<file path="config.mk">
export PLATFORM = asap7
export DESIGN_NAME = maxpool2x2_stream
export DESIGN_NICKNAME = d
export VERILOG_FILES = /design/src/rtl/conv_pkg.sv /design/src/rtl/pool_line_buf.sv /design/src/rtl/maxpool2x2_stream.sv
export SDC_FILE = /design/constraint.sdc
export NUM_CORES = 1
export LEC_CHECK = 0
export BUFFER_PORTS_ARGS = -buffer_cell BUFx4_ASAP7_75t_R
export CAP_MARGIN = 20
export CORE_MARGIN = 0.75
export CORE_UTILIZATION = 40
export CORNER = WC
export CTS_CLUSTER_SIZE = 24
export DETAILED_ROUTE_END_ITERATION = 7
export SLEW_MARGIN = 20
export SYNTH_ARGS = -nofsm -noshare
export SYNTH_HDL_FRONTEND = slang
export SYNTH_SLANG_ARGS = --single-unit
</file>
<file path="constraint.sdc">
# times in ps, capacitances in fF
create_clock -name clk -period 1210 [get_ports clk]
set_input_delay 363 -clock clk [delete_from_list [all_inputs] [get_ports clk]]
set_output_delay 363 -clock clk [all_outputs]
set_load 2 [all_outputs]
</file>
<file path="src/rtl/conv_pkg.sv">
// Shared definitions for the convolution engine back end: default widths,
// the pooling FSM state type and the element type.
package conv_pkg;

    localparam int unsigned DEF_DATA_W = 16;
    localparam int unsigned DEF_DIM_W  = 4;
    localparam int unsigned MAX_DIM    = 2 ** DEF_DIM_W;

    typedef enum logic {
        S_IDLE,
        S_RUN
    } pool_state_e;

    typedef logic [DEF_DATA_W-1:0] elem_t;

endpackage

</file>
<file path="src/rtl/pool_line_buf.sv">
// Line buffer for the 2x2 pooler: one partial result per column pair of the
// even input row. Synchronous write, combinational read, no reset (contents
// are always written before they are read within a frame).
module pool_line_buf #(
    parameter int unsigned DEPTH = 8,
    parameter int unsigned WIDTH = 16,
    parameter int unsigned IDX_W = 3
) (
    input  logic             clk,
    input  logic             we_i,
    input  logic [IDX_W-1:0] waddr_i,
    input  logic [WIDTH-1:0] wdata_i,
    input  logic [IDX_W-1:0] raddr_i,
    output logic [WIDTH-1:0] rdata_o
);

    logic [WIDTH-1:0] mem_q [DEPTH];

    // Store the completed even-row pair result.
    always_ff @(posedge clk) begin
        if (we_i) begin
            mem_q[waddr_i] <= wdata_i;
        end
    end

    assign rdata_o = mem_q[raddr_i];

endmodule

</file>
<file path="src/rtl/maxpool2x2_stream.sv">
// 2x2 stride-2 pooling over a row-major element stream.
// Max pooling by default; define POOL_AVG_EN to switch to average pooling.
// Dimension inputs carry count minus one and are sampled on a frame's first beat.
module maxpool2x2_stream
    import conv_pkg::*;
#(
    parameter int unsigned DATA_W = DEF_DATA_W,
    parameter int unsigned DIM_W  = DEF_DIM_W
) (
    input  logic              clk,
    input  logic              rst_n,
    input  logic              in_valid_i,
    input  logic [DATA_W-1:0] in_data_i,
    input  logic [DIM_W-1:0]  in_rows_i,
    input  logic [DIM_W-1:0]  in_cols_i,
    output logic              out_valid_o,
    output logic [DATA_W-1:0] out_data_o,
    output logic              frame_done_o
);

    localparam int unsigned IdxW  = DIM_W - 1;
    localparam int unsigned Depth = 2 ** IdxW;
`ifdef POOL_AVG_EN
    localparam int unsigned LbW = DATA_W + 1;
`else
    localparam int unsigned LbW = DATA_W;
`endif

    pool_state_e       state_q, state_d;
    logic [DIM_W-1:0]  rows_q, rows_d;
    logic [DIM_W-1:0]  cols_q, cols_d;
    logic [DIM_W-1:0]  r_q, r_d;
    logic [DIM_W-1:0]  c_q, c_d;
    logic [DATA_W-1:0] h_q, h_d;
    logic              out_valid_q, out_valid_d;
    logic [DATA_W-1:0] out_data_q, out_data_d;
    logic              frame_done_q, frame_done_d;

    // Position and dimensions of the current beat; a beat in S_IDLE is (0,0)
    // of a new frame and uses the live dimension inputs.
    logic [DIM_W-1:0]  cur_r, cur_c, cur_rows, cur_cols;
    logic              last_r, last_c;
    logic              lb_we, emit;
    logic [IdxW-1:0]   lb_idx;
    logic [LbW-1:0]    lb_wdata, lb_rdata;
    logic [DATA_W-1:0] pooled;

    // Select beat coordinates and frame dimensions.
    always_comb begin
        cur_r    = r_q;
        cur_c    = c_q;
        cur_rows = rows_q;
        cur_cols = cols_q;
        if (state_q == S_IDLE) begin
            cur_r    = '0;
            cur_c    = '0;
            cur_rows = in_rows_i;
            cur_cols = in_cols_i;
        end
    end

    assign last_r = (cur_r == cur_rows);
    assign last_c = (cur_c == cur_cols);
    assign lb_idx = cur_c[DIM_W-1:1];

    // An odd c always closes a pair. An even row that is also the last row is
    // the trailing row of an odd-height frame and is discarded.
    assign lb_we = in_valid_i & cur_c[0] & ~cur_r[0] & ~last_r;
    assign emit  = in_valid_i & cur_c[0] & cur_r[0];

`ifdef POOL_AVG_EN
    logic [DATA_W+1:0] quad_sum;

    // Sum the pair into the line buffer and the full window at the output.
    always_comb begin
        lb_wdata = {1'b0, h_q} + {1'b0, in_data_i};
        quad_sum = {1'b0, lb_rdata} + {2'b00, h_q} + {2'b00, in_data_i};
        pooled   = quad_sum[DATA_W+1:2];
    end
`else
    logic [DATA_W-1:0] pair_max;

    // Unsigned max of the pair, then of the window.
    always_comb begin
        pair_max = (h_q > in_data_i) ? h_q : in_data_i;
        lb_wdata = pair_max;
        pooled   = (lb_rdata > pair_max) ? lb_rdata : pair_max;
    end
`endif

    pool_line_buf #(
        .DEPTH (Depth),
        .WIDTH (LbW),
        .IDX_W (IdxW)
    ) u_line_buf (
        .clk     (clk),
        .we_i    (lb_we),
        .waddr_i (lb_idx),
        .wdata_i (lb_wdata),
        .raddr_i (lb_idx),
        .rdata_o (lb_rdata)
    );

    // Next-state: frame FSM, counters, hold register and output strobes.
    always_comb begin
        state_d      = state_q;
        rows_d       = rows_q;
        cols_d       = cols_q;
        r_d          = r_q;
        c_d          = c_q;
        h_d          = h_q;
        out_valid_d  = 1'b0;
        out_data_d   = out_data_q;
        frame_done_d = 1'b0;

        if (in_valid_i) begin
            rows_d = cur_rows;
            cols_d = cur_cols;
            if (!cur_c[0]) begin
                h_d = in_data_i;
            end
            if (emit) begin
                out_valid_d = 1'b1;
                out_data_d  = pooled;
            end
            if (last_r && last_c) begin
                state_d      = S_IDLE;
                r_d          = '0;
                c_d          = '0;
                frame_done_d = 1'b1;
            end else begin
                state_d = S_RUN;
                if (last_c) begin
                    c_d = '0;
                    r_d = cur_r + 1'b1;
                end else begin
                    c_d = cur_c + 1'b1;
                    r_d = cur_r;
                end
            end
        end
    end

    // State and output registers; reset aborts any frame in progress.
    always_ff @(posedge clk or negedge rst_n) begin
        if (!rst_n) begin
            state_q      <= S_IDLE;
            rows_q       <= '0;
            cols_q       <= '0;
            r_q          <= '0;
            c_q          <= '0;
            h_q          <= '0;
            out_valid_q  <= 1'b0;
            out_data_q   <= '0;
            frame_done_q <= 1'b0;
        end else begin
            state_q      <= state_d;
            rows_q       <= rows_d;
            cols_q       <= cols_d;
            r_q          <= r_d;
            c_q          <= c_d;
            h_q          <= h_d;
            out_valid_q  <= out_valid_d;
            out_data_q   <= out_data_d;
            frame_done_q <= frame_done_d;
        end
    end

    assign out_valid_o  = out_valid_q;
    assign out_data_o   = out_data_q;
    assign frame_done_o = frame_done_q;

endmodule

</file>
==> out/summary.txt, run 1 <==
CP peak stage delay -> 87 ps
Post-synth ARST share -> 28.5%
PnR worst setup slack -> 189 ps
Gate power share -> 51.2%
H-Tree Depth -> 4
Clock share of power -> 14.3%
Clock latency on the worst-skew pair -> 130 ps
Worst setup EP type -> register
Die ar. -> 432 um^2
Ratio of cells with drive above 1 in the final layout -> 37.5%
TritonCTS Buffers -> 17
Via count -> 10300
Synth Cell Area -> 149 um^2
WP data required -> 1319 ps
Power share of the sequential group -> 34.5%
Rows -> 71
Switching part of the total -> 37.5%
RSZ-0062 raised after global routing -> false
Setup TNS -> 0 ps
CTS Sinks -> 179
Grt ovf -> 0
Top-Level Pins -> 45
Vias in the first global route -> 9140
Worst Tran Pin Value -> 240 ps
Crit path launch type -> primary input
Switch Pwr -> 0.000309 W
Initial DRC Count -> 214
Max VDD drop -> 0.00138 V
MaxCap Viol Count -> 0
Post-synth cell types -> 45
HPWL Detailed -> 2260 um
Sequential share of the synthesized area -> 38.1%
First-pass GRT wire length -> 5050 um
CP Buf/Inv Count -> 2
Commonest non-fill, non-tap cell in the layout -> NAND2x1
Synth Flop Type -> DFFHQNx1
Clock skew -> 9.62 ps
Dpl cell area -> 152 um^2
F_max -> 0.979 GHz
Final Hold Viols -> 0
Seq cells post-synth -> 179
Reg2reg path depth -> 12
Max Slew Vio Count -> 0
WL per Instance -> 2.54 um
Critical path cell sequence -> BUFx4 > XNOR2x1 > OR5x1 > OR5x1 > NAND2x1 > OA21x2 > NOR2x1 > AO21x1 > XNOR2x2 > AND4x2 > AND3x1 > BUFx2 > AOI22x1 > OA211x2
Post-Synthesis Cells -> 1121
# resized after CTS -> 0
Critical path fanouts, max -> 13
Ys Warns -> 1
DRT antenna net count -> 0
Initial Util -> 40.3%
PD cells -> 5180 mW/mm^2
First drt pass iteration count -> 4
Vias per inst -> 7.84
Fin nets -> 1189
Hold buffer count at cts -> 0
WP depth -> 14
Core ar. -> 370 um^2
Top Family by Delay on Critical Path -> simple AND/OR/NAND/NOR gates
Clock transition at path regs -> 28 ps
# port buffers -> 44
Routability cong. -> 0.567
Arrival time worst endpoint -> 1130 ps
Bufs on Longest Clock Path -> 2
Slowest cell on the critical path -> OA21x2
Final Cell Area -> 159 um^2
Area Overhead vs Synth -> 7.08%
Final setup vio count -> 0
Power Internal -> 0.000514 W
Minimum clock period -> 1021 ps
Post-route DRC -> 0
Period Utilization, post-route -> 84.4%
HP Class -> register to register
Lkg Pwr -> 1780 nW
Worst path most repeated cell -> OR5x1
TritonCTS clock tree -> built
Mean Syn Cell Area -> 0.133 um^2
Critical path class -> primary input to register
Chip Width -> 20.8 um
DP Worst Slack -> 71.7 ps
Hold-critical path depth -> 1
Pin count of the biggest net entering global routing -> 59
Run status -> finished clean
Tot GR Track Use -> 9.35%
Ant diodes -> 0
Slew margin rel. -> 24.9%
Total wire length -> 3340 um
Most frequent cells in the layout -> NAND2x1 (158), OA21x2 (157), DFFHQNx1 (128)
Die Y -> 20.8 um
Post-CTS Setup Bufs -> 0
CTS root buf -> BUFx4
==> cells by family after synthesis <==
logic type	Yosys count	share of synthesized area [%]
AO/OA/AOI/OAI	389	29.6
adder cells (fa/ha/maj)	7	0.617
flip-flops	179	38.1
AND/OR/NAND/NOR	349	21.2
other	1	0.0294
XOR/XNOR	20	2.21
buffers and inverters	176	8.26
==> through the flow <==
stage	cells	power (W)	utilization [%]	hold slack (ps)
final	1315	0.000825	43.1	79.6
after global routing	1315	0.000854	43.1	84.3
after CTS	1307	0.000824	42.8	80.0
after detailed placement	1277	0.000708	41.2	78.8
after global placement	1277	0.000707	41.2	78.2
after floorplan	1171	0.000666	-	75.6
==> synthesized netlist by cell type, drive strengths merged (17+ instances only) <==
master / instances / area [um^2]
NAND2: 158 / 13.8
OA211: 49 / 5.72
NOR2: 26 / 2.33
BUF: 102 / 9.05
DFFHQN: 128 / 37.3
INV: 74 / 3.24
OA21: 157 / 16.0
AO221: 18 / 2.62
XNOR2: 17 / 2.81
AO21: 82 / 7.20
OR3: 43 / 3.76
AND2: 74 / 6.82
DFFASRHQN: 51 / 19.3
==> cell type report <==
cell class                 count  area (um^2)
tap                          142         4.14
clock inverter                 9         1.63
fill                        1817          210
tie                           51         2.23
multi-input combinational    765         79.8
inverter                      74         3.24
timing repair buffer          74         7.39
clock buffer                  21         4.24
sequential                   179         56.7
==> final timing paths <==
kind / start / endpoint / slack [ps]
min in group asynchronous: rst_n / h_q[9] / 269
worst max-delay path: in_data_i[7] / out_data_o[7] / 189
worst max register to register: state_q / out_data_o[7] / 241
max in group asynchronous: rst_n / out_data_o[9] / 885
worst min-delay path: u_line_buf.mem_q[3][15] / u_line_buf.mem_q[3][15] / 80
worst min register to register: u_line_buf.mem_q[3][15] / u_line_buf.mem_q[3][15] / 80
==> flip-flops by register name (all words and copies together), names as in the netlist <==
register	cells
out_valid_o	1
state_q	1
u_line_buf.mem_q	128
rows_q	4
out_data_o	16
h_q	16
c_q	4
cols_q	4
r_q	4
frame_done_o	1
==> metal layers <==
layer	global-route usage [%]	routed length (um)
M2	22.1	1390
M7	0	0
M6	0	0
M5	1.74	49
M3	19.2	1670
M4	2.35	225
==> power groups by stage <==
stage	combinational [W]	clock [W]	sequential, W
2_1_floorplan	0.000387	0	0.000279
3_3_place_gp	0.000418	0	0.000289
3_5_place_dp	0.000419	0	0.000289
4_1_cts	0.000420	0.000119	0.000285
5_1_grt	0.000442	0.000123	0.000289
6_report	0.000423	0.000118	0.000285
(Power assumes the default switching activity.)
==> inputs of run 2 (changes only) <==
--- a/config.mk
+++ b/config.mk
@@ -5,6 +5,7 @@
 export SDC_FILE = /design/constraint.sdc
 export NUM_CORES = 1
 export LEC_CHECK = 0
+export ABC_AREA = 1
 export BUFFER_PORTS_ARGS = -buffer_cell BUFx4_ASAP7_75t_R
 export CAP_MARGIN = 20
 export CORE_MARGIN = 0.75
==> constraint.sdc (replaced) <==
# times in ps, capacitances in fF
create_clock -name clk -period 970 [get_ports clk]
set_input_delay 291 -clock clk [delete_from_list [all_inputs] [get_ports clk]]
set_output_delay 291 -clock clk [all_outputs]
set_load 2 [all_outputs]
==> out/summary.txt, run 2 <==
H-Tree Depth -> 4 (unchanged)
Most common cell in the netlist -> NOR2x1 (was NAND2x1)
Pin count of the biggest net entering global routing -> 71 (was 59)
Final Util -> 44.4% (was 43.1%)
Worst setup EP type -> register (unchanged)
Critical Path Source -> state_q (was in_data_i[7])
Tot GR Track Use -> 8.76% (was 9.35%)
Xor-xnor portion of the synthesized cell area -> 1.93% (was 2.21%)
Final Hold Viols -> 0 (unchanged)
R2r endpoint -> u_line_buf.mem_q[7][2] (was out_data_o[7])
M3 wire len -> 1500 um (was 1670 um)
Chip Width -> 20.9 um (was 20.8 um)
Grt ovf -> 0 (unchanged)
CTS Sinks -> 179 (unchanged)
Post-CTS Setup Bufs -> 0 (unchanged)
Hold path endpoint -> out_data_o[15] (was u_line_buf.mem_q[3][15])
Die Y -> 20.9 um (was 20.8 um)
First-pass GRT wire length -> 4820 um (was 5050 um)
Area Overhead vs Synth -> 9.63% (was 7.08%)
Routability cong. -> 0.572 (was 0.567)
Arrival time worst endpoint -> 996 ps (was 1130 ps)
PD cells -> 5230 mW/mm^2 (was 5180 mW/mm^2)
Initial Util -> 40.5% (was 40.3%)
HPWL Detailed -> 2100 um (was 2260 um)
First drt pass iteration count -> 3 (was 4)
R2R Path Start -> state_q (unchanged)
CP Buf/Inv Count -> 3 (was 2)
Period Utilization, post-route -> 90.2%
Rows -> 71 (unchanged)
Largest family of logic cells by synthesized area -> compound AO/OA/AOI/OAI gates (unchanged)
Post-route DRC -> 0 (unchanged)
Ys Warns -> 1 (unchanged)
Gate power share -> 49.7% (was 51.2%)
TritonCTS Buffers -> 17 (unchanged)
Top-area cell type share of the netlist area -> 24.8% (was 25.1%)
Seq cells post-synth -> 179 (unchanged)
# resized after CTS -> 0 (unchanged)
Initial DRC Count -> 202 (was 214)
TritonCTS clock tree -> built (unchanged)
MaxCap Viol Count -> 0 (unchanged)
HP Class -> register to register (unchanged)
Adder-cell share of the synthesized area -> 0.349% (was 0.617%)
CTS root buf -> BUFx4 (unchanged)
Commonest non-fill, non-tap cell in the layout -> NOR2x1 (was NAND2x1)
Synth area leaders -> DFFHQNx1 (25%), DFFASRHQNx1 (13%), NOR2x1 (11%), AO21x1 (11%), NAND2x1 (8.0%) (was DFFHQNx1 (25%), DFFASRHQNx1 (13%), OA21x2 (11%), NAND2x1 (9.3%), AO21x1 (4.7%))
Clock latency on the worst-skew pair -> 131 ps (was 130 ps)
Top reg by flops -> u_line_buf.mem_q (unchanged)
Core ar. -> 371 um^2 (was 370 um^2)
Max reg flops -> 128 (unchanged)
Switching part of the total -> 39.3% (was 37.5%)
WL M2 -> 1340 um (was 1390 um)
Via count -> 10200 (was 10300)
Synth Cell Area -> 150 um^2 (was 149 um^2)
Switch Pwr -> 0.000339 W (was 0.000309 W)
Hold-critical path depth -> 1 (unchanged)
WP data required -> 1091 ps (was 1319 ps)
Reg2reg path depth -> 11 (was 12)
Vias in the first global route -> 9210 (was 9140)
Post-Synthesis Cells -> 1225 (was 1121)
Bufs on Longest Clock Path -> 2 (unchanged)
Ant diodes -> 0 (unchanged)
Total wire length -> 3060 um (was 3340 um)
Ratio of cells with drive above 1 in the final layout -> 18.7% (was 37.5%)
Max VDD drop -> 0.00159 V (was 0.00138 V)
Number of fill cells -> 1908 (was 1817)
Clock skew -> 10.8 ps (was 9.62 ps)
CP peak stage delay -> 143 ps (was 87 ps)
Vias per inst -> 7.02 (was 7.84)
Max Slew Vio Count -> 0 (unchanged)
Fin nets -> 1332 (was 1189)
Slew margin rel. -> 23.1% (was 24.9%)
Critical path class -> register to register (was primary input to register)
Post-synthesis compound-gate area fraction -> 27.2% (was 29.6%)
Fin Hold WS -> 84.1 ps (was 79.6 ps)
Clock share of power -> 18.0% (was 14.3%)
FF-to-FF setup slack -> 95 ps (was 241 ps)
Commonest cells post-synth -> NOR2x1 (184), AO21x1 (182), INVx1 (146) (was NAND2x1 (158), OA21x2 (157), DFFHQNx1 (128))
Worst Tran Pin Value -> 246 ps (was 240 ps)
Top Family by Delay on Critical Path -> simple AND/OR/NAND/NOR gates (unchanged)
Run status -> finished clean (unchanged)
PnR worst setup slack -> 95.1 ps (was 189 ps)
Post-synth cell types -> 35 (was 45)
Final setup vio count -> 0 (unchanged)
WL per Instance -> 2.10 um (was 2.54 um)
Lkg Pwr -> 1810 nW (was 1780 nW)
Hold buffer count at cts -> 0 (unchanged)
Yosys top cell by area -> DFFHQNx1 (unchanged)
Crit path launch type -> register (was primary input)
Post-synth ARST share -> 28.5% (unchanged)
DP Worst Slack -> -2.48 ps (was 71.7 ps)
DRT antenna net count -> 0 (unchanged)
Hold path start -> out_data_o[15] (was u_line_buf.mem_q[3][15])
Critical path fanouts, max -> 32 (was 13)
Most frequent cells in the layout -> NOR2x1 (184), AO21x1 (182), INVx1 (146) (was NAND2x1 (158), OA21x2 (157), DFFHQNx1 (128))
Slowest cell on the critical path -> AND2x2 (was OA21x2)
Simple-Gate Fraction of Synth Area -> 24.6% (was 21.2%)
Power Internal -> 0.000521 W (was 0.000514 W)
Top-Level Pins -> 45 (unchanged)
RSZ-0062 raised after global routing -> false (unchanged)
M4 WL -> 178 um (was 225 um)
F_max -> 1.14 GHz
Minimum clock period -> 875 ps
Critical path cell sequence -> BUFx2 > INVx1 > NAND2x1 > XOR2x2 > AND4x1 > OR3x1 > NOR2x1 > BUFx2 > AND2x2 > NOR2x1 > AO21x1 (was BUFx4 > XNOR2x1 > OR5x1 > OR5x1 > NAND2x1 > OA21x2 > NOR2x1 > AO21x1 > XNOR2x2 > AND4x2 > AND3x1 > BUFx2 > AOI22x1 > OA211x2)
Clock transition at path regs -> 25 ps (was 28 ps)
Synth Flop Type -> DFFHQNx1 (unchanged)
Die ar. -> 436 um^2 (was 432 um^2)
# port buffers -> 44 (unchanged)
Power share of the sequential group -> 32.3% (was 34.5%)
Mean Syn Cell Area -> 0.123 um^2 (was 0.133 um^2)
Sequential share of the synthesized area -> 37.7% (was 38.1%)
==> run 2: cell types whose count changed in the layout (fill, tap and decap cells not counted), moves of 12 or more <==
cell / change
AOI21x1: +33
OA211x2: -36
OAI21x1: +62
OR3x1: -37
BUFx2: +12
AO21x1: +102
AOI22x1: -12
INVx1: +72
OR2x2: -15
NAND2x1: -20
OA21x2: -109
NOR2x1: +159
AND2x2: -28
==> run 2: worst reg2reg max path: cells and delay by family (launching register included) <==
family          cells  stage delay (ps)
simple gates        6              391
buf+inv             3              270
flops               1              114
xor+xnor            1               52
compound gates      1               41
==> run 2: final cells by class <==
class	count	area [um^2]	area share, %
sequential	179	56.7	34.4
clock inverter	7	0.656	0.398
inverter	148	6.50	3.95
timing repair buffer	82	8.09	4.91
clock buffer	25	5.12	3.11
tie	51	2.23	1.35
multi-input combinational	826	81.3	49.4
tap	142	4.14	2.51
==> run 2: power by group through the flow <==
stage                     Sequential, W  Combinational, W  Clock [W]
after floorplan                0.000280          0.000371          0
after global placement         0.000284          0.000426          0
after detailed placement       0.000284          0.000427          0
after CTS                      0.000278          0.000429   0.000158
after global routing           0.000281          0.000454   0.000163
final                          0.000278          0.000428   0.000156
==> run 2: layer usage <==
layer	global-route usage (%)	part of all wire, %	up-vias
M5	1.83	1.5	0
M6	0	0	0
M4	1.72	5.8	48
M2	21.4	44	5777
M3	17.7	49	340
M7	0	0	-
M1	-	-	4083
==> run 2: metrics by stage <==
| step | TNS (ps) | power (W) | cell area (um^2) | std cells |
|---|---|---|---|---|
| global placement | 0 | 0.000709 | 159 | 1426 |
| finish | 0 | 0.000862 | 165 | 1460 |
| floorplan | 0 | 0.000650 | 152 | 1275 |
| CTS | 0 | 0.000865 | 164 | 1458 |
| detailed placement | -15.0 | 0.000711 | 159 | 1426 |
| global route | 0 | 0.000898 | 165 | 1460 |
==> run 2: cell families (layout without fill, tap and decap cells) <==
logic type / count (synthesis) / after routing
AO/OA/AOI/OAI: 395 / 395
XOR/XNOR: 18 / 18
adder cells (fa/ha/maj): 4 / 4
buffers and inverters: 219 / 262
flip-flops: 179 / 179
other: 1 / 51
AND/OR/NAND/NOR: 409 / 409
==> run 2: worst max path at each step <==
stage,to,slack (ps),depth (start not counted)
final,u_line_buf.mem_q[7][2],95,11
after global routing,u_line_buf.mem_q[7][6],56,11
after CTS,u_line_buf.mem_q[5][5],85,11
after detailed placement,out_data_o[4],-2,21
after global placement,out_data_o[1],6,21
after floorplan,out_data_o[14],55,20
==> inputs of run 3 (changes only) <==
--- a/config.mk
+++ b/config.mk
@@ -13,6 +13,8 @@
 export CORNER = WC
 export CTS_CLUSTER_SIZE = 24
 export DETAILED_ROUTE_END_ITERATION = 7
+export RECOVER_POWER = 50
+export SETUP_SLACK_MARGIN = 40.0
 export SLEW_MARGIN = 20
 export SYNTH_ARGS = -nofsm -noshare
 export SYNTH_HDL_FRONTEND = slang
==> out/summary.txt, run 3 (synthesis results as in run 2) <==
DRT antenna net count -> 0 (unchanged)
Initial Util -> 40.5% (unchanged)
Lkg Pwr -> 1800 nW (was 1810 nW)
Reg2reg path depth -> 11 (unchanged)
Ratio of cells with drive above 1 in the final layout -> 18.7% (unchanged)
WL per Instance -> 2.10 um (unchanged)
RSZ-0062 raised after global routing -> false (unchanged)
Vias per inst -> 7.02 (about the same)
Slew margin rel. -> -17.2% (was 23.1%)
Hold buffer count at cts -> 0 (unchanged)
WP depth -> 11 (unchanged)
# resized after CTS -> 0 (unchanged)
Hold-critical path depth -> 1 (unchanged)
Worst Setup EP -> u_line_buf.mem_q[7][2] (unchanged)
Max VDD drop -> 0.00159 V (about the same)
Critical path fanouts, max -> 32 (unchanged)
Clock transition at path regs -> 25 ps (about the same)
Grt ovf -> 0 (unchanged)
DP Worst Slack -> -2.48 ps (unchanged)
Final Hold Viols -> 0 (unchanged)
Top-Level Pins -> 45 (unchanged)
Die ar. -> 436 um^2 (unchanged)
Slowest cell on the critical path -> AND2x2 (unchanged)
HP Class -> register to register (unchanged)
Top reg by flops -> u_line_buf.mem_q (unchanged)
Most frequent cells in the layout -> NOR2x1 (184), AO21x1 (182), INVx1 (146) (unchanged)
R2r endpoint -> u_line_buf.mem_q[7][2] (unchanged)
WL M2 -> 1340 um (unchanged)
Final setup vio count -> 0 (unchanged)
Max reg flops -> 128 (unchanged)
WP data required -> 1091 ps (about the same)
FF-to-FF setup slack -> 95 ps (about the same)
Arrival time worst endpoint -> 996 ps (about the same)
MaxCap Viol Count -> 0 (unchanged)
M4 WL -> 178 um (unchanged)
Critical path class -> register to register (unchanged)
Number of fill cells -> 1912 (was 1908)
CP peak stage delay -> 143 ps (about the same)
Post-route DRC -> 0 (unchanged)
Total wire length -> 3060 um (unchanged)
Core ar. -> 371 um^2 (unchanged)
PnR worst setup slack -> 95.1 ps (about the same)
Ant diodes -> 0 (unchanged)
Rows -> 71 (unchanged)
Area Overhead vs Synth -> 9.45% (was 9.63%)
CTS root buf -> BUFx4 (unchanged)
Via count -> 10200 (about the same)
Worst setup EP type -> register (unchanged)
Tot GR Track Use -> 8.76% (unchanged)
First-pass GRT wire length -> 4820 um (unchanged)
CTS Sinks -> 179 (unchanged)
Clock skew -> 10.8 ps (unchanged)
Top Family by Delay on Critical Path -> simple AND/OR/NAND/NOR gates (unchanged)
Run status -> complete, but fails checks (was finished clean)
# port buffers -> 44 (unchanged)
H-Tree Depth -> 4 (unchanged)
R2R Path Start -> state_q (unchanged)
HPWL Detailed -> 2100 um (unchanged)
PD cells -> 5240 mW/mm^2 (was 5230 mW/mm^2)
M3 wire len -> 1500 um (unchanged)
Violated checks -> slew limit
TritonCTS clock tree -> built (unchanged)
Routability cong. -> 0.572 (unchanged)
Fin Hold WS -> 84.1 ps (unchanged)
Period Utilization, post-route -> 90.2% (about the same)
TritonCTS Buffers -> 17 (unchanged)
Initial DRC Count -> 202 (unchanged)
Critical Path Source -> state_q (unchanged)
Minimum clock period -> 875 ps (about the same)
Bufs on Longest Clock Path -> 2 (unchanged)
Chip Width -> 20.9 um (unchanged)
Post-CTS Setup Bufs -> 0 (unchanged)
Critical path cell sequence -> BUFx2 > INVx1 > NAND2x1 > XOR2x2 > AND4x1 > OR3x1 > NOR2x1 > BUFx2 > AND2x2 > NOR2x1 > AO21x1 (unchanged)
Max Slew Vio Count -> 52 (was 0)
F_max -> 1.14 GHz (about the same)
Vias in the first global route -> 9210 (unchanged)
Fin nets -> 1332 (unchanged)
Worst Tran Pin Value -> 375 ps (was 246 ps)
Crit path launch type -> register (unchanged)
First drt pass iteration count -> 3 (unchanged)
Clock latency on the worst-skew pair -> 131 ps (about the same)
Commonest non-fill, non-tap cell in the layout -> NOR2x1 (unchanged)
Die Y -> 20.9 um (unchanged)
Pin count of the biggest net entering global routing -> 71 (unchanged)
CP Buf/Inv Count -> 3 (unchanged)
## run 3: changes by cell type in the layout (fill, tap and decap cells not counted)
cell / delta
BUFx10: -1
BUFx6f: -1
BUFx4: -2
BUFx2: +4
## run 3: how the worst min path moves through the flow
stage,start,to,slack (ps)
3_5_place_dp,out_data_o[15],out_data_o[15],84
5_1_grt,out_data_o[15],out_data_o[15],88
3_3_place_gp,out_data_o[15],out_data_o[15],83
2_1_floorplan,out_data_o[15],out_data_o[15],79
6_report,out_data_o[15],out_data_o[15],84
4_1_cts,out_data_o[15],out_data_o[15],84
## run 3: stage by stage
| stage | cells | TNS (ps) | util [%] | cell area [um^2] | total power (W) |
|---|---|---|---|---|---|
| 5_1_grt | 1460 | 0 | 44.4 | 164 | 0.000897 |
| 3_3_place_gp | 1426 | 0 | 42.8 | 159 | 0.000709 |
| 4_1_cts | 1458 | 0 | 44.3 | 164 | 0.000865 |
| 2_1_floorplan | 1275 | 0 | - | 152 | 0.000650 |
| 6_report | 1460 | 0 | 44.4 | 164 | 0.000861 |
| 3_5_place_dp | 1426 | -15.0 | 42.8 | 159 | 0.000711 |
## run 3: area by class of cell
class                   count  area, um^2  area share [%]
multi-input cells         826        81.3            49.4
clock buffers              25        5.12            3.11
clock inverters             7       0.656           0.399
repair buffers             82        7.83            4.76
inverters                 148        6.50            3.96
well taps                 142        4.14            2.52
flip-flops and latches    179        56.7            34.5
tie cells                  51        2.23            1.36
## run 3: worst register-to-register path, stage by stage (launching register included)
cell and delay [ps]:
DFFASRHQNx1 114, BUFx2 99, INVx1 99, NAND2x1 71
XOR2x2 52, AND4x1 33, OR3x1 61, NOR2x1 26
BUFx2 72, AND2x2 144, NOR2x1 56, AO21x1 41
## run 3: report_power, final
| part | internal (W) | leakage (nW) | switching, W |
|---|---|---|---|
| sequential | 0.000246 | 526 | 0.0000320 |
| combinational | 0.000186 | 1150 | 0.000240 |
| clock | 0.0000894 | 117 | 0.0000660 |
| total | 0.000521 | 1800 | 0.000338 |
## run 3: routing by layer
layer	part of all wire, %	track usage, %
M2	44	21.4
M3	49	17.7
M4	5.8	1.72
M5	1.5	1.83
M6	0	0
M7	0	0
